===== src/rtl/age_sort_pipe.sv =====
// Bitonic age sorter for the bufferless router: oldest valid flit to lane 0,
// empty lanes last, with optional registers after each compare stage.
module age_sort_pipe #(
  parameter int          NUM_PORTS = 4,
  parameter int          FLIT_W    = 64,
  parameter int          AGE_LSB   = 0,
  parameter int          AGE_W     = 8,
  parameter logic [31:0] PIPE_MASK = '1
) (
  input  logic                           clk,
  input  logic                           rst_n,
  input  logic                           en,
  input  logic [NUM_PORTS-1:0]           in_valid,
  input  logic [NUM_PORTS*FLIT_W-1:0]    in_flit,
  output logic [NUM_PORTS-1:0]           out_valid,
  output logic [NUM_PORTS*FLIT_W-1:0]   out_flit,
  output logic [NUM_PORTS*$clog2(NUM_PORTS)-1:0] out_src
);

  localparam int L  = $clog2(NUM_PORTS);
  localparam int SW = (L < 1) ? 1 : L;
  localparam int S  = L * (L + 1) / 2;

  typedef struct packed {
    logic              valid;
    logic [FLIT_W-1:0] flit;
    logic [SW-1:0]     src;
  } lane_t;

  typedef logic [AGE_W+SW:0] key_t;

  // Inverted source index makes the key a total order: lower lane wins ties.
  function automatic key_t key(input lane_t x);
    return {x.valid, x.flit[AGE_LSB +: AGE_W], ~x.src};
  endfunction

  lane_t stg [S+1][NUM_PORTS];

  for (genvar i = 0; i < NUM_PORTS; i++) begin : g_io
    assign stg[0][i] = '{
      valid: in_valid[i],
      flit:  in_flit[i*FLIT_W +: FLIT_W],
      src:   SW'(i)
    };
    assign out_valid[i]              = stg[S][i].valid;
    assign out_flit[i*FLIT_W +: FLIT_W] = stg[S][i].flit;
    assign out_src[i*SW +: SW]       = stg[S][i].src;
  end

  for (genvar lk = 1; lk <= L; lk++) begin : g_merge
    for (genvar lj = lk - 1; lj >= 0; lj--) begin : g_step
      localparam int ST = lk * (lk - 1) / 2 + (lk - 1 - lj);
      localparam int K  = 1 << lk;
      localparam int J  = 1 << lj;

      lane_t c [NUM_PORTS];

      for (genvar i = 0; i < NUM_PORTS; i++) begin : g_cs
        if ((i & J) == 0) begin : g_unit
          localparam int  PR = i | J;
          localparam bit  UP = (i & K) != 0;
          logic swap;
          assign swap = UP ?
            (key(stg[ST][i]) > key(stg[ST][PR])) :
            (key(stg[ST][i]) < key(stg[ST][PR]));
          assign c[i]  = swap ? stg[ST][PR] : stg[ST][i];
          assign c[PR] = swap ? stg[ST][i]  : stg[ST][PR];
        end
      end

      if (PIPE_MASK[ST]) begin : g_reg
        lane_t q [NUM_PORTS];
        always_ff @(posedge clk) begin
          if (!rst_n) begin
            for (int i = 0; i < NUM_PORTS; i++) q[i] <= '0;
          end else if (en) begin
            for (int i = 0; i < NUM_PORTS; i++) q[i] <= c[i];
          end
        end
        for (genvar i = 0; i < NUM_PORTS; i++) begin : g_o
          assign stg[ST+1][i] = q[i];
        end
      end else begin : g_wire
        for (genvar i = 0; i < NUM_PORTS; i++) begin : g_o
          assign stg[ST+1][i] = c[i];
        end
      end
    end
  end

endmodule


===== config.mk =====
export PLATFORM = asap7
export DESIGN_NAME = age_sort_pipe
export DESIGN_NICKNAME = d
export VERILOG_FILES = /design/src/rtl/age_sort_pipe.sv
export SDC_FILE = /design/constraint.sdc
export NUM_CORES = 1
export LEC_CHECK = 0
export BUFFER_PORTS_ARGS = -buffer_cell BUFx2_ASAP7_75t_R
export CAP_MARGIN = 20
export CORE_AREA = 1 1 30.6 30.8
export CORNER = TC
export CTS_BUF_LIST = BUFx4_ASAP7_75t_R
export DETAILED_ROUTE_END_ITERATION = 16
export DIE_AREA = 0 0 31.6 31.8
export PLACE_DENSITY = 0.83
export SYNTH_ARGS = -nofsm -noshare
export SYNTH_HDL_FRONTEND = slang
export SYNTH_SLANG_ARGS = --single-unit

===== constraint.sdc =====
# times in ps, capacitances in fF
create_clock -name clk -period 446 [get_ports clk]
set_input_delay 44.6 -clock clk [delete_from_list [all_inputs] [get_ports clk]]
set_output_delay 44.6 -clock clk [all_outputs]
set_load 1 [all_outputs]

== Word-level counts from Yosys, hierarchy flattened ==
Memory sizes are Yosys's and may differ from the RTL's.
Index checks and enable logic that the tools add are counted.

* Register bits after elaboration: 0
* Bits in writable memories: 804
* Input port bits: 263
* Word-level logic and storage cells: 57
* Memories: 3

* Magnitude comparators: 6
* Muxes and demuxes: 28
* Bitwise gates (word level): 20

{| class="wikitable"
|+ Memory list
! memory !! depth !! width !! read ports !! clocked after memory_dff !! wr ports !! line !! source
|-
| g_merge[1].g_step[0].g_reg.q || 4 || 67 || 4 || 0 || 4 || 72 || <nowiki>lane_t q [NUM_PORTS];</nowiki>
|-
| g_merge[2].g_step[0].g_reg.q || 4 || 67 || 4 || 0 || 4 || 72 ||
|-
| g_merge[2].g_step[1].g_reg.q || 4 || 67 || 4 || 0 || 4 || 72 ||
|}

{| class="wikitable"
|+ Operators by type and width
! cell !! number
|-
| $mux W67 || 24
|-
| $lt A11 B11 Y1 || 5
|-
| $not A2 Y2 || 8
|-
| $or A1 B1 Y1 || 12
|-
| $gt A11 B11 Y1 || 1
|-
| $mux W1 || 4
|}

== Logic depth before layout (Yosys ltp) ==
An unclocked memory read counts as a cell.

* Depth after elaboration: 5
* Mapped depth: 10

== Worst setup path after synthesis ==
Ideal clock, no wire load.

* Path type: reg2reg
* Start: mem g_merge[1].g_step[0].g_reg.q[2][66] (netlist bit)
* End: mem g_merge[2].g_step[1].g_reg.q[0][1] (netlist bit)
* Setup time: 21.2 ps
* Data arrival time: 336.2 ps
* Required time: 424.8 ps
* Path slack: 88.6 ps
* Cell stages (with the launch flop): 11
* Cell sequence: DFFHQNx1 XNOR2x1 OA211x2 OA211x2 OA21x2 AO221x1 BUFx6f BUFx12f BUFx3 OR3x1 OAI21x1

{| class="wikitable"
|+ RTL lines
! element !! line
|-
| from (decl) || 72
|-
| to (decl) || 72
|}

==> impl_metrics.py <==
metrics = {
    "run_status": {
        "status": "complete, but fails checks",
        "failed_checks": "slew limit",
    },
    "yosys": {
        "async_reset_ff_share_pct": 0,
        "yosysTopAreaCell": "DFFHQNx1",
        "synth_cell_type_count": 32,
        "synth_ff_type": "DFFHQNx1",
        "ys_warn_count": 1,
        "synthTopCellsByArea": "DFFHQNx1 45%, NAND2x1 11%, AO221x1 11%",
        "synthTopCellsByCount": "802 x DFFHQNx1, 802 x INVx1, 665 x NAND2x1, 398 x AO32x1, 377 x AO221x1",
        "synth_cells": 4079,
        "syn_avg_cell_area_um2": 0.1280,
        "syn-num-nets": 4342,
        "ys_ff_latch": 802,
        "yosysSeqAreaShare_pct": 44.80,
        "mappedNetlistArea_um2": 522.0,
        "yosysTopAreaCellShare_pct": 44.80,
    },
    "routing": {
        "wl_per_cell_um": 2.753,
        "postRouteAntennaNets": 0,
        "vias": 48550,
        "m3WireLength_um": 7969,
        "wirelength_um": 16580,
        "drt-vias-per-instance": 8.062,
        "drtPass1Iterations": 5,
        "m2_length_um": 4468,
        "wl_m4_um": 2950,
        "detailedRoute.firstIterationViolations": 2096,
        "drc": 0,
    },
    "place": {
        "place_congestion": 0.6014,
        "dp_hpwl_um": 8985,
        "io_buffers": 530,
        "placed_area_um2": 553.3,
    },
    "cts": {
        "cts_resized": 0,
        "worstSkewPairLatency_ps": 131,
        "cts_buffer_depth": 3,
        "clk_pin_slew_ps": 20,
        "cts_buffers": 139,
        "h-tree-depth": 4,
        "clkSinkCount": 802,
        "cts-root-buf": "BUFx4",
        "tritoncts": "done",
    },
    "timing": {
        "final.setup.tns_ps": 0,
        "max-slew-margin-rel_pct": -29.31,
        "fmax_ghz": 2.348,
        "setup_viol": 0,
        "fin_hold_ws_ps": 10.78,
        "finalCritPeriodShare_pct": 95.48,
        "min_period_ps": 425.8,
        "skew_ps": 13.59,
        "maxSlewViolCount": 146,
        "hold_viol_final": 0,
        "tightest_slew_ps": 413.8,
        "rsz0062_at_grt": "false",
    },
    "global_routing": {
        "grt_pass1_vias": 42210,
        "grt_pass1_wl_um": 22650,
        "track_usage_pct": 17.61,
        "overflow": 0,
        "grt_max_degree": 215,
    },
    "worst_setup_path": {
        "cp_max_fo": 57,
        "r2r_slack_ps": 20,
        "cp.arrival_ps": 535,
        "path_class": "flop to flop",
        "crit_path_start_kind": "flop",
        "cp-end-kind": "flop",
        "cp_data_required_time_ps": 555,
    },
    "finish": {
        "largest_reg_flops": 802,
        "fin_area_um2": 660.8,
        "num_antenna_cells": 0,
        "reg_top3": "g_merge.g_step.g_reg.q (802)",
        "regMostFlops": "g_merge.g_step.g_reg.q",
        "syn2layout_area_growth_pct": 26.60,
        "drive_above_1_share_pct": 39.09,
        "fillers": 3220,
        "layout.nets": 5932,
    },
    "floorplan": {
        "die_w_um": 31.60,
        "fp.coreArea_um2": 877.3,
        "io_pins": 531,
        "dieArea_mm2": 0.001005,
        "num_rows": 110,
        "die_height_um": 31.80,
        "start_util_pct": 59.50,
    },
    "pwr": {
        "leakagePower_nw": 567.7,
        "p_per_area_mw_per_mm2": 10430,
        "p_total_w": 0.006890,
        "vdd_drop_max_mv": 4.311,
    },
    "job": {
        "maxCapViolCount": 0,
    },
    "hold_path": {
        "hold_path.class": "input pin to flop",
    },
}
## report_power, final
part / switching [W] / internal (W) / total [W]
Clock: 0.000815 / 0.000762 / 0.00158
Sequential: 0.000200 / 0.00265 / 0.00285
Combinational: 0.00140 / 0.00107 / 0.00246
## through the flow
stage | util (%) | setup slack [ps] | std cells
global placement | 63.07 | 55.90 | 4629
detailed placement | 63.07 | 52.39 | 4629
floorplan | - | 88.58 | 4079
global route | 75.32 | 20.06 | 6022
finish | 75.32 | 20.15 | 6022
CTS | 73.55 | 42.49 | 5818
## what timing repair did
action                    4_1_cts  5_1_grt
hold endpoints to repair      277      141
hold buffers                  971      202
setup buffers                   0        0
## per-layer routing
layer | vias to the layer above | part of all wire, % | global-route usage [%]
M5 | 24 | 6.9 | 6.143
M3 | 5987 | 48 | 36.25
M1 | 17250 | - | -
M6 | 16 | 0.048 | 0.01844
M7 | - | 0.22 | 0.1335
M4 | 1164 | 18 | 5.978
M2 | 24110 | 27 | 37.69
## layout by cell type (no fill, tap or decap), types with 28 or more instances in the layout
cell / netlist / routed
AND3x1: 376 / 376
BUFx3: 19 / 53
OR2x2: 121 / 121
NAND2x1: 665 / 665
BUFx2: 316 / 1702
AO221x1: 377 / 376
DFFHQNx1: 802 / 802
BUFx6f: 1 / 28
INVx1: 802 / 801
AO32x1: 398 / 398
BUFx4: 0 / 187
## path summary, 6_finish.rpt
kind,depth (start not counted),to,from
min reg2reg,1,g_merge[2].g_step[1].g_reg.q[3][2],g_merge[1].g_step[0].g_reg.q[3][2]
min,6,g_merge[1].g_step[0].g_reg.q[0][38],in_flit[100]
max,8,g_merge[2].g_step[1].g_reg.q[1][33],g_merge[1].g_step[0].g_reg.q[3][9]
max reg2reg,8,g_merge[2].g_step[1].g_reg.q[1][33],g_merge[1].g_step[0].g_reg.q[3][9]
## cell type report
type | instances | area [um^2] | area share (%)
multi-input cells | 2128 | 226.1 | 34.21
clock inverters | 31 | 2.012 | 0.3045
inverters | 802 | 35.12 | 5.315
clock buffers | 187 | 19.09 | 2.888
flip-flops and latches | 802 | 233.9 | 35.39
well taps | 276 | 8.048 | 1.218
repair buffers | 1796 | 136.6 | 20.67
## worst max-delay path, cell delays in order (launching register included)
cell and delay, ps:
DFFHQNx1 72, XNOR2x2 42, OA211x2 37, AO22x1 30, AO211x2 31, NAND2x1 19
AND2x2 37, BUFx24 33, AO221x1 53
## logic make-up after synthesis
kind of cell | count (synthesis) | synth area share, %
AND/OR/NAND/NOR | 1197 | 20.06
buffers and inverters | 1149 | 11.89
AO/OA/AOI/OAI | 902 | 22.39
flip-flops | 802 | 44.80
XOR/XNOR | 21 | 0.6508
adder cells (fa/ha/maj) | 8 | 0.2011
(Power assumes the default switching activity.)
